===== src/rtl/eic_pkg.sv =====
// Shared definitions for the ext_int_ctrl_n external interrupt controller:
// register map, STATUS bit positions, handshake FSM states and the urgent ID.
package eic_pkg;

  localparam logic [3:0] EIC_REG_ENABLE   = 4'd0;
  localparam logic [3:0] EIC_REG_PENDING  = 4'd1;
  localparam logic [3:0] EIC_REG_MODE     = 4'd2;
  localparam logic [3:0] EIC_REG_POLARITY = 4'd3;
  localparam logic [3:0] EIC_REG_STATUS   = 4'd4;

  localparam int unsigned STATUS_BUSY_BIT   = 31;
  localparam int unsigned STATUS_URGENT_BIT = 30;

  localparam int unsigned URGENT_ID = 0;

  typedef enum logic [1:0] {
    EIC_IDLE = 2'd0,
    EIC_REQ  = 2'd1,
    EIC_HOLD = 2'd2
  } eic_state_t;

endpackage


===== src/rtl/eic_prio_enc.sv =====
// Fixed-priority encoder: urgent wins, then the lowest-index candidate channel.
// ID 0 is urgent; channel i maps to ID i+1.
module eic_prio_enc
  import eic_pkg::*;
#(
  parameter int unsigned NUM_CH = 8,
  parameter int unsigned ID_W   = $clog2(NUM_CH + 1)
) (
  input  logic [NUM_CH-1:0] cand,
  input  logic              urgent,
  output logic              valid_c,
  output logic [ID_W-1:0]   id_c
);

  // Scan downwards so the lowest set index is the last one written.
  always_comb begin
    valid_c = urgent | (|cand);
    id_c    = ID_W'(URGENT_ID);
    if (!urgent) begin
      for (int i = int'(NUM_CH) - 1; i >= 0; i--) begin
        if (cand[i]) id_c = ID_W'(i + 1);
      end
    end
  end

endmodule


===== src/rtl/ext_int_ctrl_n.sv =====
// Parametrised external interrupt controller (1..31 channels plus an urgent input).
// Optional build macro EIC_SYNC_EN adds 2-flop input synchronisers on IntReq/UrgentReq.
module ext_int_ctrl_n
  import eic_pkg::*;
#(
  parameter  int unsigned NUM_CH = 8,
  localparam int unsigned ID_W   = $clog2(NUM_CH + 1)
) (
  input  logic              Sys_Clock,
  input  logic              Sys_Reset,
  input  logic              Sys_BlockSelect,
  input  logic [3:0]        Sys_RegAddress,
  input  logic              Sys_WrEn,
  input  logic              Sys_RdEn,
  input  logic [31:0]       Sys_WrData,
  output logic [31:0]       Sys_RdData,
  input  logic [NUM_CH-1:0] IntReq,
  input  logic              UrgentReq,
  output logic              K_IntReq,
  output logic [ID_W-1:0]   K_IntID,
  input  logic              I_IntAck
);

  logic [NUM_CH-1:0] chIn;
  logic              urgIn;

`ifdef EIC_SYNC_EN
  logic [NUM_CH-1:0] chSync1, chSync2;
  logic              urgSync1, urgSync2;

  always_ff @(posedge Sys_Clock or negedge Sys_Reset) begin
    if (!Sys_Reset) begin
      chSync1  <= '0;
      chSync2  <= '0;
      urgSync1 <= 1'b0;
      urgSync2 <= 1'b0;
    end else begin
      chSync1  <= IntReq;
      chSync2  <= chSync1;
      urgSync1 <= UrgentReq;
      urgSync2 <= urgSync1;
    end
  end

  assign chIn  = chSync2;
  assign urgIn = urgSync2;
`else
  assign chIn  = IntReq;
  assign urgIn = UrgentReq;
`endif

  logic [NUM_CH-1:0] enableReg, pendReg, modeReg, polReg, chHist;
  logic              urgentPend, urgHist;
  eic_state_t        state, nextState;

  logic [NUM_CH-1:0] chActive, chEdge, w1cMask, ackMask, pendNext, candVec;
  logic              regWr, regRd, ackFire, loadId, urgentNext, candValid;
  logic [ID_W-1:0]   candId;
  logic [31:0]       rdMux, statusWord;
  logic              unusedWrBits;

  assign unusedWrBits = ^Sys_WrData[31:NUM_CH];

  assign regWr    = Sys_BlockSelect & Sys_WrEn;
  assign regRd    = Sys_BlockSelect & Sys_RdEn;
  assign chActive = chIn ^ polReg;
  assign chEdge   = chActive & ~chHist;
  assign w1cMask  = (regWr && (Sys_RegAddress == EIC_REG_PENDING)) ? Sys_WrData[NUM_CH-1:0] : '0;
  assign candVec  = pendReg & enableReg;

  // Ack clears only the latched channel; level channels ignore it through the mode mux.
  always_comb begin
    ackMask = '0;
    for (int i = 0; i < int'(NUM_CH); i++) begin
      ackMask[i] = ackFire && (K_IntID == ID_W'(i + 1));
    end
  end

  // Set events are ORed in last so they win over W1C and ack clears.
  assign pendNext   = (modeReg & ((pendReg & ~w1cMask & ~ackMask) | chEdge))
                    | (~modeReg & chActive);
  assign urgentNext = (urgentPend & ~(ackFire && (K_IntID == ID_W'(URGENT_ID))))
                    | (urgIn & ~urgHist);

  eic_prio_enc #(
    .NUM_CH (NUM_CH),
    .ID_W   (ID_W)
  ) u_prio (
    .cand    (candVec),
    .urgent  (urgentPend),
    .valid_c (candValid),
    .id_c    (candId)
  );

  always_ff @(posedge Sys_Clock or negedge Sys_Reset) begin
    if (!Sys_Reset) state <= EIC_IDLE;
    else            state <= nextState;
  end

  always_comb begin
    nextState = state;
    loadId    = 1'b0;
    ackFire   = 1'b0;
    case (state)
      EIC_IDLE: begin
        if (candValid) begin
          nextState = EIC_REQ;
          loadId    = 1'b1;
        end
      end
      EIC_REQ: begin
        if (I_IntAck) begin
          nextState = EIC_HOLD;
          ackFire   = 1'b1;
        end
      end
      EIC_HOLD: begin
        if (!I_IntAck) nextState = EIC_IDLE;
      end
      default: nextState = EIC_IDLE;
    endcase
  end

  always_comb begin
    statusWord                    = '0;
    statusWord[STATUS_BUSY_BIT]   = (state != EIC_IDLE);
    statusWord[STATUS_URGENT_BIT] = urgentPend;
    statusWord[ID_W-1:0]          = K_IntID;
  end

  always_comb begin
    rdMux = '0;
    case (Sys_RegAddress)
      EIC_REG_ENABLE:   rdMux = 32'(enableReg);
      EIC_REG_PENDING:  rdMux = 32'(pendReg);
      EIC_REG_MODE:     rdMux = 32'(modeReg);
      EIC_REG_POLARITY: rdMux = 32'(polReg);
      EIC_REG_STATUS:   rdMux = statusWord;
      default:          rdMux = '0;
    endcase
  end

  always_ff @(posedge Sys_Clock or negedge Sys_Reset) begin
    if (!Sys_Reset) begin
      K_IntReq   <= 1'b0;
      K_IntID    <= '0;
      Sys_RdData <= '0;
    end else begin
      K_IntReq   <= (nextState == EIC_REQ);
      if (loadId) K_IntID <= candId;
      Sys_RdData <= regRd ? rdMux : '0;
    end
  end

  always_ff @(posedge Sys_Clock or negedge Sys_Reset) begin
    if (!Sys_Reset) begin
      enableReg  <= '0;
      pendReg    <= '0;
      modeReg    <= '0;
      polReg     <= '0;
      chHist     <= '0;
      urgentPend <= 1'b0;
      urgHist    <= 1'b0;
    end else begin
      pendReg    <= pendNext;
      chHist     <= chActive;
      urgentPend <= urgentNext;
      urgHist    <= urgIn;
      if (regWr) begin
        case (Sys_RegAddress)
          EIC_REG_ENABLE:   enableReg <= Sys_WrData[NUM_CH-1:0];
          EIC_REG_MODE:     modeReg   <= Sys_WrData[NUM_CH-1:0];
          EIC_REG_POLARITY: polReg    <= Sys_WrData[NUM_CH-1:0];
          default: ;
        endcase
      end
    end
  end

endmodule


===== config.mk =====
export PLATFORM = ihp-sg13g2
export DESIGN_NAME = ext_int_ctrl_n
export DESIGN_NICKNAME = d
export VERILOG_FILES = /design/src/rtl/eic_pkg.sv /design/src/rtl/eic_prio_enc.sv /design/src/rtl/ext_int_ctrl_n.sv
export SDC_FILE = /design/constraint.sdc
export NUM_CORES = 1
export LEC_CHECK = 0
export BUFFER_PORTS_ARGS = -buffer_cell sg13g2_buf_4
export CAP_MARGIN = 20
export CORE_MARGIN = 20
export CORE_UTILIZATION = 53
export CTS_BUF_LIST = sg13g2_buf_4 sg13g2_buf_8 sg13g2_buf_16
export DETAILED_ROUTE_END_ITERATION = 10
export PLACE_DENSITY_LB_ADDON = 0.2
export SETUP_SLACK_MARGIN = 0.05
export SKIP_LAST_GASP = 1
export SLEW_MARGIN = 20
export SYNTH_ARGS = -nofsm -noshare
export SYNTH_HDL_FRONTEND = slang
export SYNTH_HIERARCHICAL = 1
export SYNTH_SLANG_ARGS = --single-unit

===== constraint.sdc =====
create_clock -name Sys_Clock -period 1.4 [get_ports Sys_Clock]
set_input_delay 0.07 -clock Sys_Clock [delete_from_list [all_inputs] [get_ports Sys_Clock]]
set_output_delay 0.07 -clock Sys_Clock [all_outputs]
set_load 0.01 [all_outputs]

After elaboration in Yosys (flattened, before gate mapping)
Cells that the tools add are included.
W data, S select, Z words.
{ "word_totals": {"ff_bits": 81} }
{ "op_classes": {"n_eq_ne": 15, "n_mux": 20, "bitwise": 21, "n_reduce_logical": 18} }
{ "ops": {"columns": ["operator", "n"], "rows": [
  ["$pmux W32 S5", 1],
  ["$and A8 B8 Y8", 6],
  ["$mux W4", 9],
  ["$mux W32", 1],
  ["$not A8 Y8", 4],
  ["$eq A4 B3 Y1 const B", 5],
  ["$eq A4 B2 Y1 const B", 4],
  ["$or A8 B8 Y8", 2],
  ["$logic_and A1 B1 Y1", 10],
  ["$eq A4 B1 Y1 const B", 2],
  ["$logic_not A4 Y1", 2],
  ["$mux W8", 1],
  ["$reduce_or A8 Y1", 1],
  ["$xor A8 B8 Y8", 1],
  ["$mux W2", 3],
  ["$pmux W2 S3", 1],
  ["$reduce_and A2 Y1", 3],
  ["$and A1 B1 Y1", 4],
  ["$eq A2 B1 Y1 const B", 2],
  ["$eq A4 B4 Y1 const B", 1],
  ["$mux W1", 4],
  ["$eq A2 B2 Y1 const B", 1],
  ["$logic_not A2 Y1", 1],
  ["$not A1 Y1", 2],
  ["other kinds (2)", 3]
]} }

Longest topological paths before layout
Gate-level depths: netlist of the first run.
{ "logic_depth": {"word_depth": 10, "ltp_mapped": 6, "mapped_depth_nobuf": 6} }

By module
The synthesis of the first run kept the hierarchy.
{ "by_module_without_submodules": {"columns": ["module", "n_inst", "cells_per_inst", "area_each_um2", "seq_area_each_um2"], "rows": [
  ["ext_int_ctrl_n", 1, 248, 5040.3, 2841.4],
  ["eic_prio_enc", 1, 17, 172.4, 0.0]
]} }

Worst setup path before layout of the first run
OpenSTA, ideal clock, no wires.
{ "synth_timing": {"kind": "register -> register", "startpoint": "register enableReg[0]", "endpoint": "register K_IntID[2]", "setup_ns": 0.122, "t_arrival_ns": 0.850, "t_required_ns": 1.278, "path_slack_ns": 0.427, "stages_incl_launch_ff": 7, "n_path_buf": 0, "cell_sequence": "dfrbpq_1 and2_1 or2_1 nor3_2 nand3b_1 nand2_1 mux2_1"} }
{ "synth_via": {"elab_chain_len": 5, "elab_cells_between_ends": 7, "classes_between": "mux: 4; bitwise: 2; reduce/logical: 1"} }
{ "synth_lines": {"columns": ["element", "line_no", "source"], "rows": [
  ["start, declared", "ext_int_ctrl_n.sv:52", "logic [NUM_CH-1:0] enableReg, pendReg, modeReg, polReg, chHist;"],
  ["start signal, assigned", "ext_int_ctrl_n.sv:171", "EIC_REG_ENABLE: enableReg <= Sys_WrData[NUM_CH-1:0];"],
  ["$and A8 B8 Y8", "ext_int_ctrl_n.sv:69", "assign candVec = pendReg & enableReg;"],
  ["via candVec[0]", "ext_int_ctrl_n.sv:56", "logic [NUM_CH-1:0] chActive, chEdge, w1cMask, ackMask, pendNext, candVec;"],
  ["$reduce_or A8 Y1", "eic_prio_enc.sv:17", "valid_c = urgent | (|cand);"],
  ["$or A1 B1 Y1", "eic_prio_enc.sv:17", null],
  ["via candValid", "ext_int_ctrl_n.sv:57", "logic regWr, regRd, ackFire, loadId, urgentNext, candValid;"],
  ["$mux W1", "ext_int_ctrl_n.sv:106", "if (candValid) begin"],
  ["$mux W1", "ext_int_ctrl_n.sv:104", "case (state)"],
  ["end signal, assigned", "ext_int_ctrl_n.sv:150", "if (loadId) K_IntID <= candId;"],
  ["end, declared", "ext_int_ctrl_n.sv:20", "output logic [ID_W-1:0] K_IntID,"]
]} }
The timed path passes the listed nets, and every way through them passes these cells.
A chain may end at the register's enable or synchronous reset.

Final worst setup path of the first run
{ "layout_timing": {"startpoint": "input Sys_RegAddress[1]", "endpoint": "register Sys_RdData[3]"} }
{ "layout_via": {"elab_chain_len": 3, "elab_cells_between_ends": 7, "classes_between": "eq/ne: 4; mux: 2; reduce/logical: 1"} }
{ "layout_lines": {"columns": ["element", "line_no", "source"], "rows": [
  ["start, declared", "ext_int_ctrl_n.sv:12", "input logic [3:0] Sys_RegAddress,"],
  ["$eq A4 B3 Y1 (tied with other cells)", "ext_int_ctrl_n.sv:133", "case (Sys_RegAddress)"],
  ["$pmux W32 S5 *", "ext_int_ctrl_n.sv:133", null],
  ["$mux W32 *", "ext_int_ctrl_n.sv:151", "Sys_RdData <= regRd ? rdMux : '0;"],
  ["end signal, assigned", "ext_int_ctrl_n.sv:151", null],
  ["end, declared", "ext_int_ctrl_n.sv:16", "output logic [31:0] Sys_RdData,"]
]} }
Every way passes the cells marked *; elsewhere a longest branch is shown, timed or not.

==> run_results.csv, run 1 <==
group,metric,value,unit
global_routing,grt_util_metal3,12.5,%
finish,stdcell_area,0.00714,mm²
floorplanning,core,0.00934,mm²
sta,drv_fanout,1,
clock_tree,path_clk_slew,0.03,ns
sta,setup_tns,0,ns
synth,synth_common_cells,"dfrbpq_1 (58), mux2_1 (38), nand2_1 (25)",
sta,hold_viol_final,0,
finish,layoutNonFillerInstCount,373,
sta,tightest_slew,0.429,ns
global_routing,busiest_layer,"Metal2",
clock_tree,cts_resized,0,
route,vias_per_cell,5.66,
placed_design,dp.cells,317,
synth,synth_most_common_cell,"dfrbpq_1",
route,via_count,2110,
clock_tree,clkLatencyLatePin,0.45,ns
worst_setup_path,cp_slowest_cell,"dlygate4sd3_1",
route,wl_per_cell,27.0,µm
clock_tree,cts_root_buf,"buf_4",
synth,syn_avg_cell_area,19.7,µm²
worst_setup_path,timing.critical_path.mode_cell,"dlygate4sd3_1",
floorplanning,rows,25,
finish,nFillCells,365,
clock_tree,cts_tree,"done",
synth,synth_cells,265,
sta,clock.fmax,0.778,GHz
pwr,p_per_area,846,mW/mm²
synth,yosys.area.top_type_share,54.5,%
synth,yosysUniqueCellTypes,33,
synth,ys_warn_count,4,
placed_design,gp_congestion,0.527,
placed_design,dp.final_hpwl,7.29,mm
finish,diodes,0,
synth,ys_seq_area_share,54.5,%
global_routing,use_metal4,0.0722,%
global_routing,grt_max_degree,17,
floorplanning,die_h,139,µm
clock_tree,cts.sink_count,58,
finish,syn2layout_area_growth,37.0,%
worst_hold_path,hold_class,"in -> reg",
synth,yosysTopAreaCell,"dfrbpq_1",
floorplanning,die-area,0.0194,mm²
sta,final.period_utilization,91.8,%
placed_design,place_ws,0.266,ns
worst_setup_path,rr_worst_depth,6,
pwr,total_power,6.04,mW
floorplanning,taps,0,
sta,fin_skew,0.00450,ns
pwr,p_leak,208,nW
worst_setup_path,required,1.73,ns
clock_tree,clk_path_buf_depth,2,
worst_setup_path,cp-end-kind,"flip-flop",
route,drc_errors,0,
clock_tree,cts_buffers,17,
sta,setup_viol,0,
synth,synth_area,0.00521,mm²
pwr,vdd.ir_drop.worst,6.11,mV
global_routing,grt_use_total,7.49,%
route,totalWireLength,10.1,mm
synth,yosys-top-cells-area,"dfrbpq_1 (55%), mux2_1 (13%), nand2_1 (3.5%)",
floorplanning,chipWidth,139,µm
synth,ys_seq_elements,58,
global_routing,grt_pass1_vias,2326,
worst_hold_path,hold_path_depth,4,
synth,synthFlopType,"dfrbpq_1",
route,dr.pass1.iters,4,
run,maxCapViolCount,0,
sta,fin_ws,0.114,ns
sta,relSlewSlack,82.9,%
placed_design,post_dp_cell_area,0.00583,mm²
global_routing,grt_pass1_wl,15.7,mm
global_routing,grt_use_metal2,18.1,%
worst_setup_path,cp.arrival,1.62,ns
global_routing,overflow,0,
route,drtAntennaViolNets,0,
clock_tree,ctsHtreeMaxLevel,4,
finish,fin_nets,420,
run_status,violations,"fanout limit",
finish,drive_above_1_share,17.4,%
worst_setup_path,crit_chain,"dlygate4sd3_1, buf_4, or2_1, dlygate4sd3_1, a21oi_1, a221oi_1, dlygate4sd3_1, nor2_1",
worst_setup_path,cp_max_fo,7,
floorplanning,start_util,55.8,%
floorplanning,io_pins,88,
sta,period_needed,1.29,ns
global_routing,antenna_found_initial,0,
run_status,outcome,"finished with violations",
worst_setup_path,crit_type,"in -> reg",
route,first_iter_violations,77,
sta,slew_violations,0,
worst_setup_path,slowest_delay,0.41,ns
sta,rsz0062_at_grt,"false",
worst_setup_path,cp-start-kind,"input pin",
placed_design,numPortBuffers,41,
## registers in the layout (all words and copies together) (netlist names)
| signal | count |
|---|---|
| polReg | 8 |
| pendReg | 8 |
| urgHist | 1 |
| K_IntReq | 1 |
| Sys_RdData | 10 |
| urgentPend | 1 |
| K_IntID | 4 |
| enableReg | 8 |
| modeReg | 8 |
| state | 1 |
| chHist | 8 |
## logic make-up after synthesis
kind of cell | synth area share (%)
compound gates | 8.53
xor+xnor | 2.23
buf+inv | 6.06
flops | 54.5
mux | 13.2
other cells | 0.139
simple gates | 15.3
## timing repair
item	CTS	global route
hold buffers	33	0
endpoints found under the hold margin	57	0
setup buffers	0	0
## through the flow
step / hold slack [ns] / util (%)
after detailed placement: 0.167 / 62.4
after CTS: 0.0120 / 76.4
after global placement: 0.166 / 62.4
final: 0.0318 / 76.4
after floorplan: 0.102 / -
after global routing: 0.0318 / 76.4
## where the power goes
group / internal [mW] / switching (mW)
Sequential: 2.69 / 0.189
Clock: 1.76 / 0.619
Combinational: 0.457 / 0.334
Total: 4.90 / 1.14
## layout by cell type, fill, tap and decap left out
master / count
and2_2: 1
nor2_1: 8
and2_1: 10
dlygate4sd3_1: 33
nand2b_1: 2
inv_1: 12
tielo: 22
a221oi_1: 10
nor3_1: 6
nand3_1: 3
buf_1: 18
a21oi_1: 10
nand4_1: 2
a21o_1: 9
mux2_1: 38
nand2_1: 25
xor2_1: 8
nand3b_1: 7
nor4_2: 1
nor3_2: 2
buf_16: 16
dfrbpq_1: 58
and3_1: 2
nor4_1: 1
buf_4: 42
or2_1: 2
nor2b_1: 11
buf_8: 1
nor2b_2: 1
o21ai_1: 8
and4_1: 1
a22oi_1: 2
nor2_2: 1
## metal layers
layer	routed length, µm	part of all wire, %	up-vias
Metal4	69	0.68	0
Metal5	0	0	-
Metal2	5300	53	943
Metal3	4700	47	22
Metal1	-	-	1145
## worst max-delay path: cells and delay by family
kind | cells | cell delay, ns
AO/OA/AOI/OAI | 2 | 0.12
AND/OR/NAND/NOR | 2 | 0.17
buffers and inverters | 4 | 1.25
## cell type report
class | instances | area, µm² | share of cell area (%)
Inverter | 6 | 32.7 | 0.457
Clock buffer | 17 | 740 | 10.4
Clock inverter | 6 | 32.7 | 0.457
Multi-Input combinational cell | 171 | 2050 | 28.7
Sequential cell | 58 | 2840 | 39.8
Timing Repair Buffer | 93 | 1290 | 18.0
Tie cell | 22 | 160 | 2.24
## final timing paths
path | from | to | slack (ns)
setup / recovery | Sys_RegAddress[1] | Sys_RdData[3]$_DFF_PN0_ | 0.11
hold / removal | Sys_WrEn | modeReg[7]$_DFFE_PN0P_ | 0.03
setup reg to reg | pendReg[0]$_DFF_PN0_ | K_IntID[3]$_DFFE_PN0P_ | 0.22
hold reg to reg | state[1]$_DFF_PN0_ | K_IntReq$_DFF_PN0_ | 0.28
max in group asynchronous | Sys_Reset | pendReg[0]$_DFF_PN0_ | 0.69
min in group asynchronous | Sys_Reset | chHist[1]$_DFF_PN0_ | 0.19
Power figures use the tool's default switching activity.
==> inputs of run 2 (changes only) <==
--- a/config.mk
+++ b/config.mk
@@ -5,13 +5,15 @@
 export SDC_FILE = /design/constraint.sdc
 export NUM_CORES = 1
 export LEC_CHECK = 0
-export BUFFER_PORTS_ARGS = -buffer_cell sg13g2_buf_4
 export CAP_MARGIN = 20
+export CORE_ASPECT_RATIO = 1.2
 export CORE_MARGIN = 20
-export CORE_UTILIZATION = 53
+export CORE_UTILIZATION = 60
 export CTS_BUF_LIST = sg13g2_buf_4 sg13g2_buf_8 sg13g2_buf_16
 export DETAILED_ROUTE_END_ITERATION = 10
+export DONT_BUFFER_PORTS = 1
 export PLACE_DENSITY_LB_ADDON = 0.2
+export REMOVE_ABC_BUFFERS = 1
 export SETUP_SLACK_MARGIN = 0.05
 export SKIP_LAST_GASP = 1
 export SLEW_MARGIN = 20
==> run 2 against run 1 <==
Compared with the run above: the run still ends with fanout limit unresolved; design area decreased by 8.4%; clock power about the same; cell count decreased by 13%.
==> run_results.csv, run 2 (synthesis results as in run 1) <==
group,metric,value,unit
clock_tree,cts.sink_count,58,
sta,drv_fanout,2,
global_routing,overflow,0,
global_routing,grt_max_degree,59,
worst_hold_path,hold_class,"in -> reg",
sta,slew_violations,0,
worst_setup_path,cp_max_fo,7,
sta,fin_ws,0.0673,ns
worst_setup_path,cp-start-kind,"input pin",
worst_setup_path,cp.depth,7,
pwr,p_leak,172,nW
worst_setup_path,slowest_delay,0.46,ns
floorplanning,rows,26,
finish,largest_reg_flops,10,
sta,final.period_utilization,95.2,%
placed_design,dp.final_hpwl,6.49,mm
sta,relSlewSlack,85.1,%
clock_tree,clkLatencyLatePin,0.45,ns
sta,hold_viol_final,0,
finish,nFillCells,301,
finish,stdcell_area,0.00654,mm²
worst_setup_path,crit_chain,"dlygate4sd3_1, nor2_1, and2_2, nand4_1, buf_2, mux2_1, dlygate4sd3_1",
route,wl_metal2,5.18,mm
floorplanning,taps,0,
route,totalWireLength,10.1,mm
floorplanning,start_util,62.8,%
sta,clock.fmax,0.750,GHz
route,routed-wl-metal4,531,µm
worst_setup_path,required,1.73,ns
finish,drive_above_1_share,7.98,%
clock_tree,cts_tree,"done",
route,via_count,2083,
placed_design,place_ws,0.312,ns
floorplanning,core,0.00830,mm²
worst_hold_path,hold_path_depth,4,
floorplanning,die_h,142,µm
worst_setup_path,rr_worst_depth,6,
route,drtAntennaViolNets,0,
route,vias_per_cell,6.39,
worst_setup_path,cp_slowest_cell,"dlygate4sd3_1",
clock_tree,ctsHtreeMaxLevel,4,
clock_tree,clk_path_buf_depth,2,
worst_setup_path,cp.arrival,1.67,ns
worst_setup_path,crit_buf_inv,3,
run_status,violations,"fanout limit",
sta,setup_tns,0,ns
route,dr.pass1.iters,4,
route,wl_metal3,4.42,mm
worst_setup_path,path_delay_family,"buffers and inverters",
global_routing,grt_use_total,7.90,%
global_routing,antenna_found_initial,0,
floorplanning,io_pins,88,
worst_setup_path,crit_type,"in -> reg",
global_routing,grt_pass1_wl,14.9,mm
floorplanning,chipWidth,125,µm
pwr,p_per_area,909,mW/mm²
clock_tree,path_clk_slew,0.03,ns
finish,diodes,0,
clock_tree,cts_buffers,17,
route,drc_errors,0,
clock_tree,cts_root_buf,"buf_4",
finish,top_register,"Sys_RdData",
route,wl_per_cell,31.1,µm
floorplanning,die-area,0.0178,mm²
sta,period_needed,1.33,ns
sta,rsz0062_at_grt,"false",
pwr,vdd.ir_drop.worst,6.04,mV
sta,fin_skew,0.00804,ns
global_routing,grt_pass1_vias,2099,
sta,setup_viol,0,
finish,final_cell_mix,"dfrbpq_1 (58), mux2_1 (38), dlygate4sd3_1 (34)",
finish,syn2layout_area_growth,25.5,%
route,first_iter_violations,172,
clock_tree,cts_setup_buffers,0,
placed_design,numPortBuffers,0,
worst_setup_path,timing.critical_path.mode_cell,"dlygate4sd3_1",
route,routed.top_layer,"Metal4",
finish,post-route-util,78.8,%
finish,fin_nets,373,
run_status,outcome,"finished with violations",
run,maxCapViolCount,0,
placed_design,gp_congestion,0.517,
finish,final_common_cell,"dfrbpq_1",
placed_design,post_dp_cell_area,0.00513,mm²
worst_setup_path,cp-end-kind,"flip-flop",
sta,tightest_slew,0.374,ns
==> run 2: path summary, 6_finish.rpt <==
kind	to	slack [ns]	startpoint
worst min register to register	K_IntReq$_DFF_PN0_	0.28	state[1]$_DFF_PN0_
worst max-delay path	polReg[4]$_DFFE_PN0P_	0.07	Sys_RegAddress[2]
min in group asynchronous	polReg[2]$_DFFE_PN0P_	0.30	Sys_Reset
worst min-delay path	urgentPend$_DFF_PN0_	0.02	I_IntAck
worst max register to register	K_IntID[1]$_DFFE_PN0P_	0.28	enableReg[0]$_DFFE_PN0P_
max in group asynchronous	urgentPend$_DFF_PN0_	1.05	Sys_Reset
==> run 2: power breakdown <==
part | switching, mW | internal [mW]
combinational | 0.310 | 0.390
sequential | 0.196 | 2.69
clock | 0.617 | 1.75
==> run 2: layout make-up <==
cell class | instances | area, µm² | share of cell area [%]
inverter | 6 | 32.7 | 0.499
clock buffer | 17 | 740 | 11.3
tie | 22 | 160 | 2.44
multi-input combinational | 171 | 2050 | 31.3
sequential | 58 | 2840 | 43.4
timing repair buffer | 46 | 689 | 10.5
clock inverter | 6 | 32.7 | 0.499
==> run 2: through the flow <==
stage          power, mW  hold WS [ns]  instances
2_1_floorplan       3.31         0.102        257
3_3_place_gp        3.45         0.103        263
3_5_place_dp        3.46         0.103        263
4_1_cts             5.93        -0.259        318
5_1_grt             6.14       0.00314        326
6_report            5.95        0.0196        326
==> run 2: tightest hold or removal path, delay by kind of cell <==
kind,cells,cell delay (ns)
AND/OR/NAND/NOR,3,0.24
AO/OA/AOI/OAI,1,0.09
==> run 2: per-layer routing <==
metal | up-vias | track usage (%)
Metal1 | 1054 | -
Metal2 | 951 | 20.5
Metal3 | 78 | 12.1
Metal4 | 0 | 0.108
Metal5 | - | 0
==> run 2: repair_timing <==
action,in CTS,in global routing
setup endpoints to repair,0,2
gates resized for setup,0,1
hold buffers,32,3
hold endpoints to repair,112,59
==> inputs of run 3 (changes only) <==
--- a/config.mk
+++ b/config.mk
@@ -19,5 +19,4 @@
 export SLEW_MARGIN = 20
 export SYNTH_ARGS = -nofsm -noshare
 export SYNTH_HDL_FRONTEND = slang
-export SYNTH_HIERARCHICAL = 1
 export SYNTH_SLANG_ARGS = --single-unit
==> run 3 against run 2 <==
Compared with the run above: the flow still finishes with violations (fanout limit); first-iteration DRC count rose by 30%; critical path depth shrank 1; die area fell by 3.3%; worst setup slack better by 0.13 ns; register-to-register slack got worse by 0.08 ns; sequential share of layout area up 1.4 points; cell count down 10%; routed wire length increased by 13%; largest cell class unchanged; highest routed layer unchanged; clock skew shrank 0.0048 ns; fmax rose by 11%; clock power up 2%.
==> run_results.csv, run 3 <==
group,metric,value,unit
run_status,outcome,"finished with violations",
run_status,violations,"fanout limit",
placed_design,numPortBuffers,0,
worst_setup_path,required,1.73,ns
finish,fin_nets,339,
synth,synthFlopType,"dfrbpq_1",
global_routing,antenna_found_initial,0,
floorplanning,core,0.00780,mm²
synth,ys_seq_area_share,57.2,%
finish,layoutNonFillerInstCount,292,
synth,yosys.area.top_type_share,57.2,%
route,totalWireLength,11.5,mm
clock_tree,cts_setup_buffers,0,
worst_setup_path,cp_max_fo,5,
sta,setup_viol,0,
sta,fin_skew,0.00319,ns
finish,post-route-util,81.2,%
clock_tree,clkLatencyLatePin,0.45,ns
synth,synth_cells,234,
run,maxCapViolCount,0,
worst_setup_path,cp-end-kind,"flip-flop",
pwr,vdd.ir_drop.worst,6.46,mV
route,dr.pass1.iters,4,
worst_setup_path,cp.arrival,1.53,ns
worst_setup_path,cp-start-kind,"flip-flop",
floorplanning,die_h,140,µm
route,wl_per_cell,39.3,µm
route,drtAntennaViolNets,0,
pwr,p_leak,158,nW
finish,top_register,"Sys_RdData",
sta,relSlewSlack,82.6,%
clock_tree,clk_path_buf_depth,2,
route,first_iter_violations,223,
synth,ys_seq_elements,58,
clock_tree,ctsHtreeMaxLevel,4,
placed_design,post_dp_cell_area,0.00492,mm²
sta,final.period_utilization,86.0,%
sta,drv_fanout,2,
sta,slew_violations,0,
finish,largest_reg_flops,10,
synth,synth_most_common_cell,"dfrbpq_1",
sta,period_needed,1.20,ns
global_routing,grt_max_degree,59,
synth,synth_common_cells,"dfrbpq_1 (58), mux2_1 (27), nand2_1 (23)",
floorplanning,chipWidth,123,µm
pwr,total_power,6.16,mW
global_routing,grt_pass1_wl,17.0,mm
sta,rsz0062_at_grt,"false",
floorplanning,rows,25,
route,drc_errors,0,
sta,clock.fmax,0.831,GHz
clock_tree,path_clk_slew,0.03,ns
global_routing,overflow,0,
sta,hold_viol_final,0,
finish,final_cell_mix,"dfrbpq_1 (58), dlygate4sd3_1 (35), mux2_1 (27)",
synth,ys_warn_count,1,
floorplanning,start_util,63.7,%
synth,synth_area,0.00497,mm²
finish,syn2layout_area_growth,27.6,%
sta,tightest_slew,0.437,ns
synth,syn_avg_cell_area,21.2,µm²
pwr,p_per_area,973,mW/mm²
clock_tree,cts_buffers,17,
route,via_count,2059,
worst_setup_path,crit_type,"reg -> reg",
global_routing,grt_use_total,9.35,%
global_routing,grt_pass1_vias,2002,
placed_design,dp.final_hpwl,6.42,mm
synth,yosysTopAreaCell,"dfrbpq_1",
finish,drive_above_1_share,7.53,%
floorplanning,taps,0,
floorplanning,io_pins,88,
clock_tree,cts_tree,"done",
placed_design,dp.cells,231,
finish,stdcell_area,0.00634,mm²
sta,setup_tns,0,ns
route,vias_per_cell,7.05,
worst_hold_path,hold_class,"in -> reg",
clock_tree,cts.sink_count,58,
finish,diodes,0,
synth,yosysUniqueCellTypes,28,
clock_tree,cts_root_buf,"buf_4",
placed_design,gp_congestion,0.524,
synth,yosys-top-cells-area,"dfrbpq_1 (57%), mux2_1 (9.9%), mux4_1 (6.1%)",
finish,final_common_cell,"dfrbpq_1",
floorplanning,die-area,0.0172,mm²
-- run 3: changes by cell type after synthesis, sizes merged, moves of 6 or more --
cell	delta
o21ai	-7
a22oi	+10
nor2b	-8
a21oi	-6
mux4	+8
mux2	-11
-- run 3: stage by stage --
step           hold slack (ns)  setup slack [ns]
2_1_floorplan            0.102             0.455
3_3_place_gp             0.103             0.261
3_5_place_dp             0.103             0.254
4_1_cts                 -0.260            0.0595
5_1_grt                 0.0274             0.131
6_report                0.0307             0.196
-- run 3: cell type report --
class,count,area (µm²)
Timing Repair Buffer,40,646
Sequential cell,58,2840
Tie cell,22,160
Inverter,7,38.1
Clock buffer,17,740
Fill cell,237,1470
Multi-Input combinational cell,142,1880
Clock inverter,6,32.7
-- run 3: worst paths after layout --
| kind | slack (ns) | startpoint | end | cells past startpoint |
|---|---|---|---|---|
| worst max-delay path | 0.20 | K_IntReq$_DFF_PN0_ | pendReg[6]$_DFF_PN0_ | 6 |
| worst min-delay path | 0.03 | Sys_BlockSelect | pendReg[7]$_DFF_PN0_ | 3 |
| worst max register to register | 0.20 | K_IntReq$_DFF_PN0_ | pendReg[6]$_DFF_PN0_ | 6 |
| worst min register to register | 0.32 | polReg[0]$_DFFE_PN0P_ | chHist[0]$_DFF_PN0_ | 1 |
| max in group asynchronous | 1.05 | Sys_Reset | K_IntID[2]$_DFFE_PN0P_ | 2 |
| min in group asynchronous | 0.31 | Sys_Reset | chHist[3]$_DFF_PN0_ | 2 |
-- run 3: power by group --
| part | switching [mW] | internal (mW) | total (mW) |
|---|---|---|---|
| clock network | 0.652 | 1.75 | 2.41 |
| registers | 0.296 | 2.72 | 3.02 |
| logic | 0.336 | 0.406 | 0.741 |
| total | 1.28 | 4.88 | 6.16 |
-- run 3: per-layer routing --
metal | track usage, % | routed length, µm | part of all wire [%]
Metal5 | 0 | 0 | 0
Metal4 | 0.165 | 644 | 5.6
Metal2 | 27.4 | 6550 | 57
Metal3 | 12.0 | 4290 | 37
-- run 3: cell families after synthesis --
logic type	share of synthesized area (%)
flip-flops	57.2
multiplexers	16.0
XOR/XNOR	2.63
other	0.146
AO/OA/AOI/OAI	7.08
AND/OR/NAND/NOR	11.9
buffers and inverters	5.04
-- run 3: critical path: stages, from the launching register on --
cell      delay (ns)
dfrbpq_1        0.28
nand3b_1        0.19
nor3_1          0.11
buf_1           0.15
nand3_1         0.17
nand4_1         0.12
nand2_1         0.07
-- run 3: timing repair --
| action | 4_1_cts | 5_1_grt |
|---|---|---|
| gates resized for setup | 0 | 1 |
| hold buffers | 34 | 2 |
| endpoints found under the setup margin | 0 | 3 |
| hold endpoints to repair | 112 | 58 |
